===== config.mk =====
export PLATFORM = ihp-sg13g2
export DESIGN_NAME = sram_1rw_port_bridge
export DESIGN_NICKNAME = d
export VERILOG_FILES = /design/src/rtl/sram_1rw_port_bridge.sv
export SDC_FILE = /design/constraint.sdc
export NUM_CORES = 1
export LEC_CHECK = 0
export BUFFER_PORTS_ARGS = -buffer_cell sg13g2_buf_2
export CORE_MARGIN = 25
export CORE_UTILIZATION = 50
export CTS_BUF_LIST = sg13g2_buf_2 sg13g2_buf_4 sg13g2_buf_8
export DETAILED_ROUTE_END_ITERATION = 16
export MAX_ROUTING_LAYER = Metal4
export PLACE_DENSITY = 0.9
export SETUP_SLACK_MARGIN = 0.5
export SYNTH_ARGS = -nofsm -noshare
export SYNTH_HDL_FRONTEND = slang
export SYNTH_SLANG_ARGS = --single-unit

===== constraint.sdc =====
create_clock -name clk -period 2.2 [get_ports clk]
set_clock_uncertainty 0.15 [all_clocks]
set_input_delay 0.33 -clock clk [delete_from_list [all_inputs] [get_ports clk]]
set_output_delay 0.33 -clock clk [all_outputs]
set_load 0.01 [all_outputs]

===== src/rtl/sram_1rw_port_bridge.sv =====
// Write/read channel bridge onto a single-port 1RW SRAM macro: round-robin
// arbitration, registered macro pins and latency-tracked registered read return.
module sram_1rw_port_bridge #(
    parameter int ADDR_W = 10,
    parameter int DATA_W = 16,
    parameter int RD_LAT = 1
) (
    input  logic              clk,
    input  logic              rst,
    input  logic              en,
    input  logic              wr_valid,
    output logic              wr_ready,
    input  logic [ADDR_W-1:0] wr_addr,
    input  logic [DATA_W-1:0] wr_data,
    input  logic              rd_valid,
    output logic              rd_ready,
    input  logic [ADDR_W-1:0] rd_addr,
    output logic [DATA_W-1:0] rd_data,
    output logic              rd_data_valid,
    output logic              csb0,
    output logic              web0,
    output logic [ADDR_W-1:0] addr0,
    output logic [DATA_W-1:0] din0,
    input  logic [DATA_W-1:0] dout0
);

    typedef enum logic {
        PRIO_WR = 1'b0,
        PRIO_RD = 1'b1
    } prio_t;

    prio_t              r_prio;
    logic               r_csb0;
    logic               r_web0;
    logic [ADDR_W-1:0]  r_addr0;
    logic [DATA_W-1:0]  r_din0;
    logic [DATA_W-1:0]  r_rd_data;
    logic               r_rd_data_valid;
    // Bit k is set k edges after a read accept; the top bit marks dout0 ready.
    logic [RD_LAT:0]    r_rd_pipe;

    logic               w_wr_grant;
    logic               w_rd_grant;
    logic               w_conflict;

    assign w_conflict = wr_valid && rd_valid;

    // Round-robin grant; priority only matters when both channels request.
    always_comb begin
        w_wr_grant = 1'b0;
        w_rd_grant = 1'b0;
        if (rst || !en) begin
            w_wr_grant = 1'b0;
            w_rd_grant = 1'b0;
        end else if (w_conflict) begin
            if (r_prio == PRIO_WR) begin
                w_wr_grant = 1'b1;
            end else begin
                w_rd_grant = 1'b1;
            end
        end else begin
            w_wr_grant = wr_valid;
            w_rd_grant = rd_valid;
        end
    end

    // Macro command register, priority pointer and read-return pipeline.
    always_ff @(posedge clk) begin
        if (rst) begin
            r_prio          <= PRIO_WR;
            r_csb0          <= 1'b1;
            r_web0          <= 1'b1;
            r_addr0         <= {ADDR_W{1'b0}};
            r_din0          <= {DATA_W{1'b0}};
            r_rd_data       <= {DATA_W{1'b0}};
            r_rd_data_valid <= 1'b0;
            r_rd_pipe       <= {(RD_LAT+1){1'b0}};
        end else begin
            if (w_wr_grant) begin
                r_csb0  <= 1'b0;
                r_web0  <= 1'b0;
                r_addr0 <= wr_addr;
                r_din0  <= wr_data;
            end else if (w_rd_grant) begin
                r_csb0  <= 1'b0;
                r_web0  <= 1'b1;
                r_addr0 <= rd_addr;
            end else begin
                r_csb0  <= 1'b1;
                r_web0  <= 1'b1;
            end

            // After a contested grant the losing channel goes first next time.
            if (w_conflict && w_wr_grant) begin
                r_prio <= PRIO_RD;
            end else if (w_conflict && w_rd_grant) begin
                r_prio <= PRIO_WR;
            end else begin
                r_prio <= r_prio;
            end

            r_rd_pipe <= {r_rd_pipe[RD_LAT-1:0], w_rd_grant};

            if (r_rd_pipe[RD_LAT]) begin
                r_rd_data       <= dout0;
                r_rd_data_valid <= 1'b1;
            end else begin
                r_rd_data_valid <= 1'b0;
            end
        end
    end

    assign wr_ready      = w_wr_grant;
    assign rd_ready      = w_rd_grant;
    assign csb0          = r_csb0;
    assign web0          = r_web0;
    assign addr0         = r_addr0;
    assign din0          = r_din0;
    assign rd_data       = r_rd_data;
    assign rd_data_valid = r_rd_data_valid;

endmodule


==> results of run 1 <==
-- placed cells by master (no fill, tap or decap), drive strengths merged --
cell      n
nand4    16
buf     142
nand2b   17
nand2    17
nand3b    1
tiehi    48
nor2b     3
o21ai    28
dfrbpq   48
and2     11
nor2      3
a21oi    32
nand3     2
inv      13
a221oi   20
xor2      1
-- per-layer routing --
layer | GRT usage [%] | wire length (um) | share of wire, % | vias up
Metal5 | - | 0 | 0 | -
Metal1 | - | - | - | 1163
Metal2 | 19.33 | 5718 | 55 | 997
Metal4 | 0.04669 | 299 | 2.9 | 0
Metal3 | 10.51 | 4335 | 42 | 58
-- worst min-delay path, delay by kind of cell --
| kind | cells | cell delay (ns) |
|---|---|---|
| AO/OA/AOI/OAI | 1 | 0.05 |
| AND/OR/NAND/NOR | 1 | 0.03 |
| buffers and inverters | 1 | 0.06 |
-- synthesized netlist by cell type (2+ instances only) --
master / instances / area share [%]
buf_2: 7 / 1.5
dfrbpq_1: 48 / 56
inv_1: 13 / 1.7
a21oi_1: 32 / 6.9
nor2_1: 3 / 0.52
buf_1: 10 / 1.7
a221oi_1: 20 / 6.9
o21ai_1: 28 / 6.1
nand3_1: 2 / 0.43
nor2b_1: 2 / 0.43
nand2_1: 16 / 2.8
nand2b_1: 17 / 3.7
and2_1: 11 / 2.4
buf_4: 7 / 2.4
nand4_1: 16 / 4.2
-- flip-flops by register name (all words and copies together) (netlist names) --
register       flops
rd_data           16
r_prio             1
web0               1
din0              16
csb0               1
addr0             10
rd_data_valid      1
r_rd_pipe          2
-- stage by stage --
stage	utilization (%)	hold slack [ns]	instance area (um2)	total power, W	worst slack, ns
2_1_floorplan	-	0.09636	4520	0.001309	0.9471
3_3_place_gp	68.62	0.1083	5412	0.001376	0.7576
3_5_place_dp	68.62	0.1218	5412	0.001380	0.7092
4_1_cts	70.28	0.1171	5543	0.001704	0.7782
5_1_grt	70.28	0.1034	5543	0.001754	0.7049
6_report	70.28	0.1296	5543	0.001697	0.7738
-- layout make-up --
class | instances | area (um2) | area share, %
clock buffers | 9 | 130.6 | 2.357
inverters | 13 | 70.76 | 1.277
multi-input cells | 151 | 1488 | 26.84
flip-flops and latches | 48 | 2351 | 42.42
tie cells | 48 | 348.4 | 6.285
repair buffers | 133 | 1154 | 20.82
-- power by group --
part,switching [W],internal [W]
logic,0.0000823,0.0000660
clock network,0.000180,0.000150
registers,0.00000950,0.00121
total,0.000272,0.00142
-- cell families (layout without fill, tap and decap cells) --
kind of cell / after synthesis / after routing / synth area share, %
AOI/OAI and AO/OA: 80 / 80 / 19.97
and+or+nand+nor: 70 / 70 / 15.28
DFF: 48 / 48 / 56.27
buffers and inverters: 38 / 155 / 7.946
other: 1 / 48 / 0.1737
xor gates and xnor gates: 1 / 1 / 0.3474
-- worst max-delay path by stage --
stage                     startpoint         end  slack, ns  cells after the start
final                            rst    wr_ready       0.77                      6
after global routing             rst    wr_ready       0.70                      6
after CTS                        rst    wr_ready       0.78                      6
after detailed placement    wr_valid    din0[10]       0.71                      6
after global placement           rst  rd_data[2]       0.76                      6
after floorplan                   en    rd_ready       0.95                      5
==> impl_results.md, run 1 <==
- Worst R2R End: din0[9]
- Most used cell, CP: buf_2
- Unrepaired setup endpoints after global routing: false
- Crit path buf inv count: 4
- CP Class: input port to output port
- Non-Filler Instances: between 400 and 500
- Crit end category: output port
- CTS Sinks: 48
- Setup TNS: 0 ns
- Syn Inst Count: 238
- Worst Path Required: 1.72 ns
- HPWL Detailed: 8698 um
- Yosys reg bits: 48
- Die area: approximately 20,000 um2
- Critical path's slowest cell: nand3_1
- Reg2Reg Depth: 5
- DRT iter0 DRCs: approximately 130
- Critical path data arrival time: 0.95 ns
- Leak: 175.7 nW
- DR vias: 2,218
- Startpoint types: input port
- WHS Path Cells: 3
- Worst path cell trace: buf_2 -> buf_1 -> nor2b_2 -> nand3_1 -> inv_1 -> buf_2
- Global-route wire length before repair: 15,670 um
- Setup Buffers After CTS: 0
- Nets: 461
- Routability cong.: 0.6971
- DP Cell Count: roughly 400
- Core box area: 7887 um2
- Die height: ~140 um
- Crit share post-route: 64.83%
- H-tree depth: 3
- Hold Crit Start: dout0[10]
- DRC viols: 0
- Hold_buf cts: 0
- I/O pins: approximately 100
- Dominant synthesized flop cell: dfrbpq_1
- Post-DRT Antenna Nets: 0
- DRT Wirelength: ~10,000 um
- Fillers: 388
- Final hold violations: 0
- Max-fanout violation count: 0
- Post_cts resized: 0
- Largest net degree at the start of global routing: 9
- Critical path's top delay family: buffers and inverters
- Library cells used by synthesis: 21
- Max-cap check violation count: 0
- Tap Cells: 0
- Maximum clock rate: 0.7012 GHz
- First-pass DRT Iterations: 4
- Ys Warns: 1
- N_diodes: 0
- Die Wd: 141.4 um
- FP Rows: 23
- WL/cell: roughly 26 um
- Worst R2R Start: r_prio
- Outcome: finished clean
- Drt via density: 5.517
- Area delta synth->final: 32.65%
- Clock root buffer: buf_4
- Clock buffer depth: 2
- Share of cells above drive strength 1: 28.61%
- CP peak stage delay: 0.15 ns
- Pwr Density: 306.2 nW/um2
- Vias in the first global route: between 2,000 and 2,500
- Worst skew pair latency: 0.22 ns
- Post-synthesis sequential area ratio: between 50 and 60%
- CTS tree: done
- Reg clk slew, reported paths: 0.04 ns
- Synth Cell Area: 4179 um2
- Max-slew violation count: 0
- Avg Inst Size Synth: 17.56 um2
- Overflow after GRT: 0
- Setup Viol. Count Final: 0
- Critical path peak fanout: 8
- Starting density of the core: 52.98%
- Final worst path period need: 1.426 ns
- Reg2reg setup slack: around 0.93 ns
- Worst Hold Endpoint: rd_data[10]
- All-Layer GR Usage: around 10%
- Buffers on Ports: 103
- Max-slew headroom: 88.37%
- Slew @ Worst Pin: between 0.2 and 0.3 ns
- Num CTS Buffers: 9
- Hold Path Class: input port to flop
- Initial antenna violation count: 0
- Worst VDD drop: 0.002377 V
No activity file was read; power rests on OpenSTA's default activity.
==> inputs of run 2 (changes only) <==
Settings changed: CORE_UTILIZATION 50 to 45, PLACE_DENSITY 0.9 to 0.85.
Clock period 2.2 ns to 1.2 ns, I/O delays scaled along.
==> run 2 against run 1 <==
- the run now ends with hold timing unresolved
- cell count rose by 19%
- non-clock buffer count rose by 71
- sequential power rose by 84%
- first-iteration DRC count rose by 110%
- setup slack got worse by 0.72 ns
- register-to-register slack got worse by 0.85 ns
- count of clock-buffer cells in the layout rose by 6
- critical path type is now flop to output port
==> impl_results.md, run 2 (synthesized netlist as in run 1, its figures left out) <==
- CTS tree: done (unchanged)
- Outcome: complete, but fails checks (was finished clean)
- Startpoint types: flop (was input port)
- DRT Wirelength: 12,670 um (was 10,350 um)
- Clock root buffer: buf_4 (unchanged)
- FP Rows: 25 (was 23)
- Largest net degree at the start of global routing: 9 (unchanged)
- Util after Layout: 74.55% (was 70.28%)
- Core box area: 9027 um2 (was 7887 um2)
- Post-DRT Antenna Nets: 0 (unchanged)
- Reg2Reg Depth: 6 (was 5)
- H-tree depth: 3 (unchanged)
- All-Layer GR Usage: 10.09% (was 10.01%)
- Metal4 WL post-DR: 852 um (was 299 um)
- Max-slew violation count: 0 (unchanged)
- DP Cell Count: 402 (was 393)
- Share of cells above drive strength 1: 38.00% (was 28.61%)
- Die area: 21,420 um2 (was 20,000 um2)
- Critical path's slowest cell: dfrbpq_2 (was nand3_1)
- Reg2reg setup slack: 0.08 ns (was 0.93 ns)
- Hold Path Class: input port to flop (unchanged)
- Metal3 WL: 4961 um (was 4335 um)
- Final hold violations: 29 (was 0)
- Worst Path Required: 0.87 ns (was 1.72 ns)
- Worst R2R End: addr0[3] (was din0[9])
- Reg clk slew, reported paths: 0.05 ns (was 0.04 ns)
- Commonest non-fill, non-tap cell in the layout: buf_2 (unchanged)
- Pwr Density: 498.6 nW/um2 (was 306.2 nW/um2)
- Setup Viol. Count Final: 0 (unchanged)
- Critical path data arrival time: 0.82 ns (was 0.95 ns)
- Clock buffer depth: 2 (unchanged)
- I/O pins: 104 (unchanged)
- Tap Cells: 0 (unchanged)
- Max-cap check violation count: 0 (unchanged)
- N_diodes: 0 (unchanged)
- Num CTS Buffers: 9 (unchanged)
- Max-slew headroom: 92.85% (was 88.37%)
- DR vias: 2,607 (was 2,218)
- Final instance area: 6730 um2 (was 5543 um2)
- Worst hold slack: -0.02573 ns (was 0.1296 ns)
- Max-fanout violation count: 0 (unchanged)
- CTS Sinks: 48 (unchanged)
- HPWL Detailed: 8776 um (was 8698 um)
- Non-Filler Instances: 479 (was 402)
- Initial antenna violation count: 0 (unchanged)
- Global-route wire length before repair: 17,240 um (was 15,670 um)
- WL/cell: 26.45 um (was 25.75 um)
- Area post-placement: 5568 um2 (was 5412 um2)
- Overflow after GRT: 0 (unchanged)
- Starting density of the core: 46.29% (was 52.98%)
- Leak: 204.2 nW (was 175.7 nW)
- Critical path peak fanout: 4 (was 8)
- CP Class: flop to output port (was input port to output port)
- Routability cong.: 0.6838 (was 0.6971)
- Unrepaired setup endpoints after global routing: true (was false)
- Nets: 532 (was 461)
- CP startpoint: r_prio (was rst)
- Critical path's top delay family: buffers and inverters (unchanged)
- Crit end category: output port (unchanged)
- Buffers on Ports: 103 (unchanged)
- DRC viols: 0 (unchanged)
- Worst skew pair latency: 0.23 ns (was 0.22 ns)
- Slew @ Worst Pin: 0.1792 ns (was 0.2917 ns)
- Worst path cell trace: nand2_2 -> buf_8 -> nand3_1 -> inv_1 -> buf_2 (was buf_2 -> buf_1 -> nor2b_2 -> nand3_1 -> inv_1 -> buf_2)
- Crit share post-route: 95.81%
- Metal2 WL: 6856 um (was 5718 um)
- CP peak stage delay: 0.21 ns (was 0.15 ns)
- Worst VDD drop: 0.006608 V (was 0.002377 V)
- Failing checks: hold timing
- Setup TNS: 0 ns (unchanged)
- DRT iter0 DRCs: 273 (was 133)
- Drt via density: 5.443 (was 5.517)
- First-pass DRT Iterations: 4 (unchanged)
- Die height: 146.4 um (was 141.4 um)
- Stages on worst setup path: 5 (was 6)
- Worst R2R Start: r_prio (unchanged)
- Vias in the first global route: 2,483 (was 2,282)
- Commonest non-fill, non-tap cells in the layout: buf_2 (109), buf_1 (70), tiehi (48) (was buf_2 (104), dfrbpq_1 (48), tiehi (48))
- Die Wd: 146.4 um (was 141.4 um)
- Final worst path period need: roughly 1.1 ns
- Top layer in use: Metal4 (unchanged)
- Area delta synth->final: 61.05% (was 32.65%)
- Crit path buf inv count: 3 (was 4)
- Maximum clock rate: approximately 0.87 GHz
- CP Capture Point: wr_ready (unchanged)
==> run 2: layer usage <==
layer	global-route usage, %	vias up
Metal5	-	-
Metal1	-	1322
Metal3	10.09	121
Metal4	0.06409	0
Metal2	20.12	1164
==> run 2: worst min-delay path by stage <==
stage | start | end | slack, ns | cells past startpoint
5_1_grt | dout0[6] | rd_data[6] | -0.05 | 3
6_report | dout0[11] | rd_data[11] | -0.03 | 3
4_1_cts | dout0[11] | rd_data[11] | -0.04 | 3
2_1_floorplan | r_rd_pipe[0] | r_rd_pipe[1] | 0.1 | 1
3_5_place_dp | r_rd_pipe[0] | r_rd_pipe[1] | 0.10 | 1
3_3_place_gp | r_rd_pipe[0] | r_rd_pipe[1] | 0.10 | 1
==> run 2: report_power, final <==
| group | switching [W] | internal (W) |
|---|---|---|
| Combinational | 0.000188 | 0.000200 |
| Sequential | 0.0000191 | 0.00222 |
| Clock | 0.000358 | 0.000371 |
| Total | 0.000565 | 0.00279 |
==> run 2: cell type report <==
cell class / count / area (um2)
clock buffer: 15 / 185.1
sequential: 48 / 2373
inverter: 13 / 70.76
multi-input combinational: 151 / 1575
fill: 369 / 2297
timing repair buffer: 204 / 2177
tie: 48 / 348.4
==> run 2: worst min-delay path, delay by kind of cell <==
family          cells  cell delay (ns)
simple gates        1             0.03
buf+inv             1             0.06
compound gates      1             0.05
==> run 2: repair_timing <==
item / in CTS / in global routing
pin swaps: 34 / 18
endpoints found under the setup margin: 94 / 95
setup buffers: 48 / 14
resized for setup: 42 / 36
endpoints found under the hold margin: 41 / 40
==> run 2: per-stage QoR <==
step,setup WS (ns),total power [W],hold slack (ns)
after floorplan,0.2763,0.002421,0.09637
after CTS,0.09351,0.003327,-0.03796
after detailed placement,0.03034,0.002549,0.1011
after global placement,0.07123,0.002540,0.1009
after global routing,-0.01818,0.003464,-0.04891
final,0.05025,0.003356,-0.02573
==> inputs of run 3 (changes only) <==
Settings changed: CORE_MARGIN 25 to 22.
==> run 3 against run 2 <==
- the flow still finishes with violations (hold timing)
- non-clock buffer count decreased by 9
- combinational power fell by 5.2%
- power down 0.76%
- global-route usage rose by 0.39 points
==> impl_results.md, run 3 (synthesized netlist as in run 1, its figures left out) <==
- Outcome: complete, but fails checks (unchanged)
- Die area: 19,700 um2 (was 21,420 um2)
- Critical path data arrival time: 1.01 ns (was 0.82 ns)
- Global-route wire length before repair: 16,550 um (was 17,240 um)
- Drt via density: 5.394 (was 5.443)
- Critical path's slowest cell: dfrbpq_2 (unchanged)
- Unrepaired setup endpoints after global routing: true (unchanged)
- DRT iter0 DRCs: 215 (was 273)
- Reg clk slew, reported paths: 0.05 ns (about the same)
- Final hold violations: 24 (was 29)
- Worst VDD drop: 0.005821 V (was 0.006608 V)
- Reg2Reg Depth: 6 (unchanged)
- FP Rows: 25 (unchanged)
- Crit end category: flop (was output port)
- Setup Viol. Count Final: 0 (unchanged)
- Share of cells above drive strength 1: 38.94% (was 38.00%)
- Overflow after GRT: 0 (unchanged)
- Startpoint types: flop (unchanged)
- N_diodes: 0 (unchanged)
- Setup TNS: 0 ns (unchanged)
- CTS tree: done (unchanged)
- CP Class: flop to flop (was flop to output port)
- Leak: 210.9 nW (was 204.2 nW)
- Post-DRT Antenna Nets: 0 (unchanged)
- I/O pins: 104 (unchanged)
- Core box area: 9072 um2 (was 9027 um2)
- Starting density of the core: 46.06% (was 46.29%)
- Buffers on Ports: 103 (unchanged)
- Max-fanout violation count: 0 (unchanged)
- Maximum clock rate: 0.9480 GHz (was 0.8698 GHz)
- Num CTS Buffers: 9 (unchanged)
- H-tree depth: 3 (unchanged)
- Max-cap check violation count: 0 (unchanged)
- Area delta synth->final: 58.92% (was 61.05%)
- HPWL Detailed: 8291 um (was 8776 um)
- Worst Path Required: 1.15 ns (was 0.87 ns)
- All-Layer GR Usage: 10.48% (was 10.09%)
- Crit share post-route: 87.91% (was 95.81%)
- DR vias: 2,535 (was 2,607)
- Pwr Density: 501.5 nW/um2 (was 498.6 nW/um2)
- Hold Path Class: input port to flop (unchanged)
- Worst path cell trace: nand2_2 -> buf_1 -> buf_8 -> buf_8 -> a221oi_1 -> a221oi_1 (was nand2_2 -> buf_8 -> nand3_1 -> inv_1 -> buf_2)
- Final worst path period need: 1.055 ns (was 1.150 ns)
- Clock root buffer: buf_4 (unchanged)
- Failing checks: hold timing (unchanged)
- Largest net degree at the start of global routing: 9 (unchanged)
- Vias in the first global route: 2,545 (was 2,483)
- Commonest non-fill, non-tap cells in the layout: buf_2 (102), buf_1 (68), tiehi (48) (was buf_2 (109), buf_1 (70), tiehi (48))
- DRT Wirelength: 11,660 um (was 12,670 um)
- Nets: 523 (was 532)
- Initial antenna violation count: 0 (unchanged)
- P_int: 0.002781 W (was 0.002791 W)
- Die Wd: 140.4 um (was 146.4 um)
- Worst skew pair latency: 0.22 ns (was 0.23 ns)
- Switching share of power: 16.47% (was 16.83%)
- Critical path peak fanout: 8 (was 4)
- Die height: 140.4 um (was 146.4 um)
- Tap Cells: 0 (unchanged)
- Max-slew violation count: 0 (unchanged)
- WL/cell: 24.80 um (was 26.45 um)
- Max-slew headroom: 91.07% (was 92.85%)
- WHS Path Cells: 3 (unchanged)
- Clock power share: 21.6% (was 21.7%)
- CP peak stage delay: 0.21 ns (about the same)
- Combinational share of power: 11.1% (was 11.6%)
- Sw power: 0.0005485 W (was 0.0005649 W)
- Worst hold slack: -0.02185 ns (was -0.02573 ns)
- Routability cong.: 0.6705 (was 0.6838)
- Clock buffer depth: 2 (unchanged)
- Commonest non-fill, non-tap cell in the layout: buf_2 (unchanged)
- Reg power frac: 67.3% (was 66.7%)
- CTS Sinks: 48 (unchanged)
- Slew @ Worst Pin: 0.2240 ns (was 0.1792 ns)
- First-pass DRT Iterations: 4 (unchanged)
- DRC viols: 0 (unchanged)
==> run 3: final cells by class <==
cell class              count  area, um2
inverters                  13      70.76
flip-flops and latches     48       2377
fillers                   384       2431
tie cells                  48      348.4
clock buffers              15      185.1
multi-input cells         151       1600
repair buffers            195       2059
==> run 3: per-layer routing <==
metal	global-route usage, %	routed length [um]	up-vias
Metal2	20.03	6419	1143
Metal5	-	0	-
Metal3	11.20	4744	90
Metal4	0	492	0
Metal1	-	-	1302
==> run 3: power by group through the flow <==
stage	Clock, W	Sequential [W]	Combinational, W
after floorplan	0	0.00227	0.000152
after global placement	0	0.00226	0.000275
after detailed placement	0	0.00226	0.000281
after CTS	0.000740	0.00223	0.000324
after global routing	0.000809	0.00224	0.000397
final	0.000721	0.00224	0.000368
==> run 3: path summary, 6_finish.rpt <==
| check | start | slack, ns | end |
|---|---|---|---|
| worst min register to register | r_rd_pipe[0] | 0.11 | r_rd_pipe[1] |
| worst max-delay path | r_prio | 0.15 | addr0[8] |
| worst min-delay path | dout0[3] | -0.02 | rd_data[3] |
| worst max register to register | r_prio | 0.15 | addr0[8] |
==> run 3: critical path, delay by kind of cell (launching register included) <==
family	cells	cell delay, ns
buffers and inverters	3	0.25
DFF	1	0.21
and+or+nand+nor	1	0.06
AOI/OAI and AO/OA	2	0.27
==> run 3: timing repair <==
action                                  CTS  global route
endpoints found under the setup margin   93            94
setup buffers                            43            13
gates resized for setup                  35            40
pin swaps                                30            27
endpoints found under the hold margin    40            37
==> run 3: through the flow <==
stage / area [um2] / instances / util [%] / setup slack (ns) / power, W
2_1_floorplan: 4688 / 285 / - / 0.2763 / 0.002421
3_3_place_gp: 5538 / 399 / 61.04 / 0.09778 / 0.002536
3_5_place_dp: 5538 / 399 / 61.04 / 0.05413 / 0.002544
4_1_cts: 6265 / 457 / 69.06 / 0.1375 / 0.003298
5_1_grt: 6641 / 470 / 73.20 / 0.08191 / 0.003446
6_report: 6641 / 470 / 73.20 / 0.1451 / 0.003330
